<file path="src/rtl/avalon_sram_arbiter.sv">
// rtl/avalon_sram_arbiter.sv - m0 read-priority / m1 write arbiter for one Avalon SRAM controller port
// Optional feature macro SRAM_ARB_STATS_EN adds accept/stall statistics counters.
module avalon_sram_arbiter #(
  parameter int AVN_AW       = 18,
  parameter int AVN_DW       = 16,
  parameter int RD_LATENCY   = 2,
  parameter int TURN_CYCLES  = 1,
  parameter int MAX_RD_BURST = 8
) (
  input  logic                  sys_clk,
  input  logic                  sys_rst_n,
  input  logic                  m0_avn_read,
  input  logic [AVN_AW-1:0]     m0_avn_address,
  output logic                  m0_avn_waitrequest,
  output logic [AVN_DW-1:0]     m0_avn_readdata,
  output logic                  m0_avn_readdatavalid,
  input  logic                  m1_avn_write,
  input  logic [AVN_AW-1:0]     m1_avn_address,
  input  logic [AVN_DW-1:0]     m1_avn_writedata,
  input  logic [AVN_DW/8-1:0]   m1_avn_byteenable,
  output logic                  m1_avn_waitrequest,
`ifdef SRAM_ARB_STATS_EN
  input  logic                  stat_clr,
  output logic [31:0]           stat_rd_cnt,
  output logic [31:0]           stat_wr_cnt,
  output logic [31:0]           stat_stall_cnt,
`endif
  output logic                  sram_avn_read,
  output logic                  sram_avn_write,
  output logic [AVN_AW-1:0]     sram_avn_address,
  output logic [AVN_DW-1:0]     sram_avn_writedata,
  output logic [AVN_DW/8-1:0]   sram_avn_byteenable,
  input  logic [AVN_DW-1:0]     sram_avn_readdata
);

  localparam int CW = $clog2(MAX_RD_BURST + 1);

  typedef enum logic [1:0] {IDLE, READ, WRITE} state_t;

  state_t              state, state_nxt;
  logic [CW-1:0]       rd_cnt;
  logic [1:0]          turn_cnt;
  logic                wr_done;
  logic [RD_LATENCY:0] rd_pipe;
  logic                m0_acc, m1_acc;
  logic                burst_full, turn_zero;

  assign burst_full = (rd_cnt == CW'(MAX_RD_BURST));
  assign turn_zero  = (turn_cnt == '0);

  always_ff @(posedge sys_clk or negedge sys_rst_n) begin
    if (!sys_rst_n) state <= IDLE;
    else            state <= state_nxt;
  end

  // Grants are decided here; waitrequest is simply the inverse of the grant.
  always_comb begin
    state_nxt = state;
    m0_acc    = 1'b0;
    m1_acc    = 1'b0;
    case (state)
      IDLE: begin
        if (m0_avn_read) begin
          m0_acc    = 1'b1;
          state_nxt = READ;
        end else if (m1_avn_write && turn_zero) begin
          m1_acc    = 1'b1;
          state_nxt = WRITE;
        end
      end
      READ: begin
        if (m1_avn_write && (!m0_avn_read || burst_full)) state_nxt = WRITE;
        else if (m0_avn_read)                             m0_acc    = 1'b1;
        else                                              state_nxt = IDLE;
      end
      WRITE: begin
        if (wr_done && m0_avn_read) begin
          m0_acc    = 1'b1;
          state_nxt = READ;
        end else if (m1_avn_write && turn_zero) begin
          m1_acc    = 1'b1;
        end else if (!m0_avn_read && !m1_avn_write) begin
          state_nxt = IDLE;
        end
      end
      default: state_nxt = IDLE;
    endcase
    if (!sys_rst_n) begin
      m0_acc = 1'b0;
      m1_acc = 1'b0;
    end
  end

  always_comb begin
    m0_avn_waitrequest = !m0_acc;
    m1_avn_waitrequest = !m1_acc;
  end

  always_ff @(posedge sys_clk or negedge sys_rst_n) begin
    if (!sys_rst_n) begin
      rd_cnt   <= '0;
      turn_cnt <= '0;
      wr_done  <= 1'b0;
    end else begin
      if (m0_acc) begin
        turn_cnt <= 2'(TURN_CYCLES);
        if (!burst_full) rd_cnt <= rd_cnt + 1'b1;
      end else begin
        if (!turn_zero) turn_cnt <= turn_cnt - 1'b1;
        if (m1_acc || (state == READ && state_nxt != READ)) rd_cnt <= '0;
      end
      if (m1_acc)      wr_done <= 1'b1;
      else if (m0_acc) wr_done <= 1'b0;
    end
  end

  always_ff @(posedge sys_clk or negedge sys_rst_n) begin
    if (!sys_rst_n) begin
      sram_avn_read       <= 1'b0;
      sram_avn_write      <= 1'b0;
      sram_avn_address    <= '0;
      sram_avn_writedata  <= '0;
      sram_avn_byteenable <= '0;
    end else begin
      sram_avn_read       <= m0_acc;
      sram_avn_write      <= m1_acc;
      sram_avn_address    <= m0_acc ? m0_avn_address : (m1_acc ? m1_avn_address : '0);
      sram_avn_writedata  <= m1_acc ? m1_avn_writedata : '0;
      sram_avn_byteenable <= m1_acc ? m1_avn_byteenable : '0;
    end
  end

  // Tag pipe: the last stage is readdatavalid; data is captured as the tag enters it.
  always_ff @(posedge sys_clk or negedge sys_rst_n) begin
    if (!sys_rst_n) begin
      rd_pipe         <= '0;
      m0_avn_readdata <= '0;
    end else begin
      rd_pipe <= {rd_pipe[RD_LATENCY-1:0], m0_acc};
      if (rd_pipe[RD_LATENCY-1]) m0_avn_readdata <= sram_avn_readdata;
    end
  end

  assign m0_avn_readdatavalid = rd_pipe[RD_LATENCY];

`ifdef SRAM_ARB_STATS_EN
  always_ff @(posedge sys_clk or negedge sys_rst_n) begin
    if (!sys_rst_n) begin
      stat_rd_cnt    <= '0;
      stat_wr_cnt    <= '0;
      stat_stall_cnt <= '0;
    end else if (stat_clr) begin
      stat_rd_cnt    <= '0;
      stat_wr_cnt    <= '0;
      stat_stall_cnt <= '0;
    end else begin
      if (m0_acc) stat_rd_cnt <= stat_rd_cnt + 32'd1;
      if (m1_acc) stat_wr_cnt <= stat_wr_cnt + 32'd1;
      if ((m0_avn_read && !m0_acc) || (m1_avn_write && !m1_acc))
        stat_stall_cnt <= stat_stall_cnt + 32'd1;
    end
  end
`endif

endmodule
</file>
<file path="config.mk">
export PLATFORM = asap7
export DESIGN_NAME = avalon_sram_arbiter
export DESIGN_NICKNAME = d
export VERILOG_FILES = /design/src/rtl/avalon_sram_arbiter.sv
export SDC_FILE = /design/constraint.sdc
export NUM_CORES = 1
export LEC_CHECK = 0
export BUFFER_PORTS_ARGS = -buffer_cell BUFx2_ASAP7_75t_R
export CAP_MARGIN = 20
export CORE_MARGIN = 1.2
export CORE_UTILIZATION = 25
export CORNER = TC
export CTS_CLUSTER_SIZE = 20
export DETAILED_ROUTE_END_ITERATION = 8
export SETUP_SLACK_MARGIN = 2.0
export SYNTH_ARGS = -nofsm -noshare
export SYNTH_HDL_FRONTEND = slang
export SYNTH_SLANG_ARGS = --single-unit
</file>
<file path="constraint.sdc">
# times in ps, capacitances in fF
create_clock -name sys_clk -period 435 [get_ports sys_clk]
set_input_delay 87 -clock sys_clk [delete_from_list [all_inputs] [get_ports sys_clk]]
set_output_delay 87 -clock sys_clk [all_outputs]
set_load 2 [all_outputs]
</file>
* Word-level counts from Yosys, hierarchy flattened
Cells that the tools add are included.
Storage, ports and cells: bits in registers 66, logic and storage cells 64, input port bits 74
Operators by class: reduce and logical (&&, ||, !) cells 16, multiplexer cells 29, equal/unequal tests 6, $add $sub $neg 2
Operator list (count):
- $mux W18 | 2
- $mux W2 | 10
- $mux W16 | 1
- $mux W4 | 3
- $mux W1 | 10
- $pmux W2 S3 | 1
- $logic_and A1 B1 Y1 | 5
- $add A4 B1 Y4 const B | 1
- $eq A4 B4 Y1 const B | 1
- $logic_not A1 Y1 | 4
- $logic_not A2 Y1 | 2
- $ne A2 B2 Y1 const B | 2
- $reduce_bool A2 Y1 | 2
- $pmux W1 S3 | 1
- $eq A2 B1 Y1 const B | 1
- $eq A2 B2 Y1 const B | 1
- $logic_or A1 B1 Y1 | 2
- $ne A2 B1 Y1 const B | 1
- $pmux W1 S2 | 1
- $reduce_and A2 Y1 | 1
- $sub A2 B1 Y2 const B | 1

* Depth between registers and ports, before layout
Gate-level depths: netlist of the first run.
depth in word-level cells 11, gate-level depth with buffers 7

* Worst setup path before layout of the first run
No wires, ideal clock.
kind reg-to-output, start register rd_cnt[0], end output m0_avn_waitrequest, required time 348.0 ps, stages on the path, launching flop included 6, arrival 222.5 ps, setup slack 125.5 ps, cell sequence DFFASRHQNx1 > INVx4 > OR5x2 > AND3x1 > BUFx2 > INVx1
Between the ends: word-level cells in the longest chain between the ends 7
RTL lines:
- start, declared | RTL line 41 | logic [CW-1:0] rd_cnt;
- start signal, assigned | RTL line 107 | if (!burst_full) rd_cnt <= rd_cnt + 1'b1;
- $eq A4 B4 Y1 | RTL line 48 | assign burst_full = (rd_cnt == CW'(MAX_RD_BURST));
- $logic_or A1 B1 Y1 | RTL line 72 | if (m1_avn_write && (!m0_avn_read || burst_full)) state_nxt = WRITE;
- $logic_and A1 B1 Y1 | RTL line 72
- $mux W1 | RTL line 72
- $pmux W1 S3 | RTL line 61 | case (state)
- $mux W1 | RTL line 88 | if (!sys_rst_n) begin
- via m0_acc | RTL line 45 | logic m0_acc, m1_acc;
- $logic_not A1 Y1 | RTL line 95 | m0_avn_waitrequest = !m0_acc;
- end, declared | RTL line 14 | output logic m0_avn_waitrequest,
The timed path passes the listed nets, and every way through them passes these cells.

* Worst setup path in the final report of the first run
start register rd_cnt[0], end output m0_avn_waitrequest
Between the ends: word-level cells in the longest chain between the ends 7
RTL lines (RTL line):
- $eq A4 B4 Y1 | 48
- $logic_or A1 B1 Y1 | 72
- $logic_and A1 B1 Y1 | 72
- $mux W1 | 72
- $pmux W1 S3 | 61
- $mux W1 | 88
- $logic_not A1 Y1 | 95
No other way between the ends.

==> out/results.ini, run 1 <==
[run_status]
outcome=complete, no violations

[die]
die_y_um=15.1
dieArea_um2=228
initial_utilization=0.257
io_pins=131
core.rowCount=46
placeableCoreArea_um2=157
die_w_um=15.1

[synth]
synth_top_area_frac=0.610
synth_seq_cells=65
syn_inst=253
dominantRegCellSynth=DFFASRHQNx1
seq_area_frac_synth=0.610
netlist_top_cells_count=65 x DFFASRHQNx1, 65 x INVx1, 35 x AND2x2
synthTopCellsByArea=DFFASRHQNx1 61%, AND2x2 7.6%, INVx1 7.0%
ys_warn_count=1
synth_top_area_cell=DFFASRHQNx1
synth_cell_type_count=29
postSynthAreaPerCell_um2=0.160
synthArstFlopShare=1.00
synth_area_um2=40.4

[clock_network]
cts_buffer_depth=2
ctsRootBufferMaster=BUFx4
clk_pin_slew_ps=23
cts_setup_buffers=0
clkSinkCount=65
numCtsBuffers=9
cts_tree=built
cts_hold_buffers=0
cts_resized=0
htree_levels=3
clock_latency_ps=63

[sta]
finalMaxSlewViolations=0
fin_crit_sh=0.917
tns_ps=0
rsz0062_at_grt=false
setup_viol=0
timing.hold.ws_ps=31.4
post-route-min-period_ps=399
fmax_mhz=2510
skew_ps=3.93
timing.final.hold_violations=0
maxSlewHeadroom=0.554
worstMarginPinSlew_ps=143

[power]
total_power_uw=456
power.internal_uw=296
clockPowerShare=0.284
swShare=0.351
p_leak_nw=37.0
vdd_drop_max_v=0.00181
pwr_density_cell_mw_per_mm2=8110
p_comb_frac=0.321
power_switching_uw=160
seqPwrFrac=0.395

[setup_path]
endpoint=m0_avn_waitrequest
critical_path_class=reg2out
rr_endpoint=sram_avn_address[8]$_DFF_PN0_
reg2reg_depth=4
worst_setup_path_end_kind=output port
path_max_fanout=6
start_kind=flop
startpoint=rd_cnt[0]$_DFFE_PN0P_
critPathRequiredTime_ps=348
crit_arrival_ps=312
r2r_slack_ps=128
r2r_start=state[1]$_DFF_PN0_

[global_route]
grt_max_degree=53
grt_pass1_vias=2976
grt_use_total=0.0532
grt_pass1_wl_um=1520
grtUsagem4=0.0211
gr-max-usage-layer=M2
gr-usage-m2=0.115
use_m3=0.0916
grt-ovfl-total=0

[route]
wire_per_inst_um=1.79
ant_nets=0
drt-total-wl_um=978
drc=0
dr.pass1.iters=4
viasPerCell=5.62
drtIter0Drc=63
via_count=3068

[worst_hold_path]
hold_path_class=in2async

[cells_and_area]
multi_input_area_um2=11.6
area_growth_pct=39.4
finish.net_count=523
n_antenna_cell=0
register_area_um2=24.6
nFillCells=769
drive_above_1_share=0.474

[placed_design]
hpwl_um=758
routabilityCongestion=0.544
portBuffers=130

[job]
drv_cap=0

[final cells by class]
cell class                 count  area share
inverter                      68      0.0552
sequential                    65       0.438
clock inverter                 5     0.00803
clock buffer                  11      0.0231
tap                           92      0.0477
timing repair buffer         132       0.172
multi-input combinational    108       0.206
tie                           65      0.0505
[flip-flops by register name, indices dropped and copies added (netlist names)]
name                 cells
sram_avn_address        18
m0_avn_readdata         16
sram_avn_writedata      16
rd_cnt                   4
rd_pipe                  3
sram_avn_byteenable      2
state                    2
turn_cnt                 2
sram_avn_write           1
wr_done                  1
[how the worst min path moves through the flow]
| stage | startpoint | endpoint | cells past startpoint |
|---|---|---|---|
| final | sys_rst_n | rd_cnt[1]$_DFFE_PN0P_ | 1 |
| after global routing | sys_rst_n | rd_cnt[1]$_DFFE_PN0P_ | 1 |
| after CTS | sys_rst_n | rd_cnt[1]$_DFFE_PN0P_ | 1 |
| after detailed placement | rd_pipe[0]$_DFF_PN0_ | rd_pipe[1]$_DFF_PN0_ | 1 |
| after global placement | rd_pipe[0]$_DFF_PN0_ | rd_pipe[1]$_DFF_PN0_ | 1 |
| after floorplan | rd_pipe[0]$_DFF_PN0_ | rd_pipe[1]$_DFF_PN0_ | 1 |
[worst max-delay path, cell delays in order, from the launching register on]
cell and delay (ps):
DFFASRHQNx1 88, INVx4 16, OR5x2 68, AND3x1 38, INVx1 15, BUFx2 22
[power by group through the flow]
stage,logic (mW),registers (mW),clock network [mW]
2_1_floorplan,0.103,0.181,0
3_3_place_gp,0.146,0.184,0
3_5_place_dp,0.148,0.184,0
4_1_cts,0.148,0.180,0.133
5_1_grt,0.155,0.182,0.139
6_report,0.147,0.180,0.130
[layout by cell type, fill, tap and decap left out, drive strengths merged]
| cell | instances |
|---|---|
| INV | 73 |
| OA211 | 6 |
| AND2 | 35 |
| OA21 | 4 |
| OAI21 | 1 |
| NAND3 | 1 |
| OAI22 | 1 |
| OA31 | 2 |
| AO21 | 17 |
| DFFASRHQN | 65 |
| AND4 | 1 |
| OR3 | 2 |
| NOR3 | 1 |
| NAND2 | 6 |
| OR2 | 2 |
| AO32 | 19 |
| BUF | 143 |
| OR5 | 1 |
| AND3 | 3 |
| NOR2 | 2 |
| TIEHI | 65 |
| AO31 | 4 |
[metal layers]
metal	routed length, um	part of all wire	up-vias
M2	367	0.38	1635
M5	95	0.097	0
M6	0	0	0
M3	420	0.43	216
M7	0	0	-
M4	96	0.098	91
M1	-	-	1126
[logic make-up (layout without fill, tap and decap cells)]
kind of cell,Yosys count,in the layout,synth area share
compound gates,54,54,0.163
buf+inv,79,216,0.101
flops,65,65,0.610
other cells,1,65,0.00108
simple gates,54,54,0.124
[stage by stage]
| stage | worst slack [ps] | cell area [um2] | util | instances |
|---|---|---|---|---|
| detailed placement | 84.3 | 54.5 | 0.347 | 530 |
| finish | 36.1 | 56.3 | 0.359 | 546 |
| CTS | 32.4 | 56.3 | 0.359 | 546 |
| floorplan | 126 | 43.2 | - | 317 |
| global placement | 91.6 | 54.5 | 0.347 | 530 |
| global route | 22.8 | 56.3 | 0.359 | 546 |
Power figures use the tool's default switching activity.
==> run 2: changes to the inputs <==
--- a/config.mk
+++ b/config.mk
@@ -12,7 +12,9 @@
 export CORNER = TC
 export CTS_CLUSTER_SIZE = 20
 export DETAILED_ROUTE_END_ITERATION = 8
+export RECOVER_POWER = 25
 export SETUP_SLACK_MARGIN = 2.0
 export SYNTH_ARGS = -nofsm -noshare
 export SYNTH_HDL_FRONTEND = slang
 export SYNTH_SLANG_ARGS = --single-unit
+export TNS_END_PERCENT = 50
==> run 2 against run 1 <==
  * Combinational power about the same
  * Cell area is essentially flat
  * Register-to-register slack about the same
  * Core utilization about the same
  * Critical endpoint unchanged
  * Fmax about the same
  * Final cell count unchanged
  * Die area is the same
  * Via count barely moved
  * Worst hold slack worse by 0.27 ps
==> out/results.ini, run 2 (same netlist as run 1, synthesis figures left out) <==
[run_status]
outcome=complete, no violations

[clock_network]
htree_levels=3  ; unchanged
cts_tree=built
cts_setup_buffers=0  ; unchanged
clock_latency_ps=63  ; about the same
cts_hold_buffers=0  ; unchanged
cts_buffer_depth=2  ; unchanged
clk_pin_slew_ps=23  ; about the same
numCtsBuffers=9  ; unchanged
ctsRootBufferMaster=BUFx4
cts_resized=0  ; unchanged
clkSinkCount=65  ; unchanged

[cells_and_area]
mostFrequentLayoutCell=BUFx2
drive_above_1_share=0.474  ; unchanged
largest_reg_flops=18  ; unchanged
largestRegisters=sram_avn_address x18, m0_avn_readdata x16, sram_avn_writedata x16
regMostFlops=sram_avn_address
area_growth_pct=39.3  ; about the same
n_antenna_cell=0  ; unchanged
finish.net_count=523  ; unchanged
mostFrequentLayoutCells=132 x BUFx2, 65 x INVx1, 65 x DFFASRHQNx1, 65 x TIEHIx1, 35 x AND2x2

[sta]
setup_ws_ps=36.1  ; +0.00320 ps
rsz0062_at_grt=false
finalMaxSlewViolations=0  ; unchanged
worstMarginPinSlew_ps=206  ; +62.8 ps
setup_viol=0  ; unchanged
fin_crit_sh=0.917  ; about the same
timing.final.hold_violations=0  ; unchanged
skew_ps=3.93  ; unchanged
tns_ps=0  ; unchanged
fmax_mhz=2510  ; about the same
post-route-min-period_ps=399  ; -0.00320 ps
maxSlewHeadroom=0.357  ; -0.196

[setup_path]
critPathRequiredTime_ps=348  ; about the same
start_kind=flop
path_buf_inv=3  ; unchanged
crit_arrival_ps=312  ; about the same
path_max_fanout=6  ; unchanged
worst_setup_path_end_kind=output port
critPathMaxStageDelay_ps=88  ; about the same
critical_path_class=reg2out
crit_chain=INVx4 -> OR5x2 -> AND3x1 -> INVx1 -> BUFx2
cp_slowest_cell=DFFASRHQNx1
worst_path_dominant_cell_family=simple AND/OR/NAND/NOR gates

[global_route]
grt_max_degree=53  ; unchanged
grt_pass1_vias=2976  ; unchanged
grt-ovfl-total=0  ; unchanged
grt_pass1_wl_um=1520  ; unchanged
grt_use_total=0.0532  ; unchanged

[die]
die_y_um=15.1  ; unchanged
dieArea_um2=228  ; unchanged
die_w_um=15.1  ; unchanged
core.rowCount=46  ; unchanged
io_pins=131  ; unchanged
initial_utilization=0.257  ; unchanged
placeableCoreArea_um2=157  ; unchanged

[route]
viasPerCell=5.62  ; about the same
drt-total-wl_um=979  ; +0.10%
wire_per_inst_um=1.79  ; +0.10%
ant_nets=0  ; unchanged
drc=0  ; unchanged
drtIter0Drc=63  ; unchanged
dr.pass1.iters=4  ; unchanged
via_count=3070  ; +0.065%

[power]
vdd_drop_max_v=0.00181  ; about the same
pwr_density_cell_mw_per_mm2=8110  ; about the same
p_leak_nw=37.0  ; -0.18%

[job]
drv_cap=0  ; unchanged

[placed_design]
hpwl_um=758  ; unchanged
routabilityCongestion=0.544  ; unchanged
dp_worst_setup_slack_ps=84.3  ; unchanged
portBuffers=130  ; unchanged

[worst_hold_path]
hold_path_class=in2async

==> run 2: report_power, final <==
part           internal, mW  switching [mW]
clock network        0.0603          0.0693
logic                0.0732          0.0733
registers             0.163          0.0173
total                 0.296           0.160
==> run 2: layout make-up <==
cell class / instances / area, um2
Tap cell: 92 / 2.68
Clock buffer: 11 / 1.30
Clock inverter: 5 / 0.452
Timing Repair Buffer: 132 / 9.62
Multi-Input combinational cell: 108 / 11.6
Inverter: 68 / 3.11
Fill cell: 769 / 101
Tie cell: 65 / 2.84
Sequential cell: 65 / 24.6
==> run 2: through the flow <==
| step | utilization | hold WS (ps) | std cells | total power [mW] | cell area, um2 |
|---|---|---|---|---|---|
| after global routing | 0.358 | 29.1 | 546 | 0.476 | 56.2 |
| after floorplan | - | 55.7 | 317 | 0.284 | 43.2 |
| final | 0.358 | 31.1 | 546 | 0.456 | 56.2 |
| after global placement | 0.347 | 51.9 | 530 | 0.330 | 54.5 |
| after detailed placement | 0.347 | 51.8 | 530 | 0.332 | 54.5 |
| after CTS | 0.359 | 30.4 | 546 | 0.462 | 56.3 |
==> run 2: worst paths after layout <==
path                                            start                          endpoint  slack (ps)  depth (start not counted)
worst min register to register   rd_pipe[0]$_DFF_PN0_              rd_pipe[1]$_DFF_PN0_          47                          1
worst max-delay path            rd_cnt[0]$_DFFE_PN0P_                m0_avn_waitrequest          36                          5
max in group asynchronous                   sys_rst_n    m0_avn_readdata[9]$_DFFE_PN0P_         267                          2
worst max register to register     state[1]$_DFF_PN0_     sram_avn_address[8]$_DFF_PN0_         128                          4
worst min-delay path                        sys_rst_n             rd_cnt[1]$_DFFE_PN0P_          31                          1
min in group sys_clk             m1_avn_byteenable[1]  sram_avn_byteenable[1]$_DFF_PN0_          40                          2
==> run 2: metal layers <==
layer	GRT usage	wire [um]
M7	0	0
M6	0	0
M3	0.0916	420
M2	0.115	367
M4	0.0211	96
M5	0.0372	95
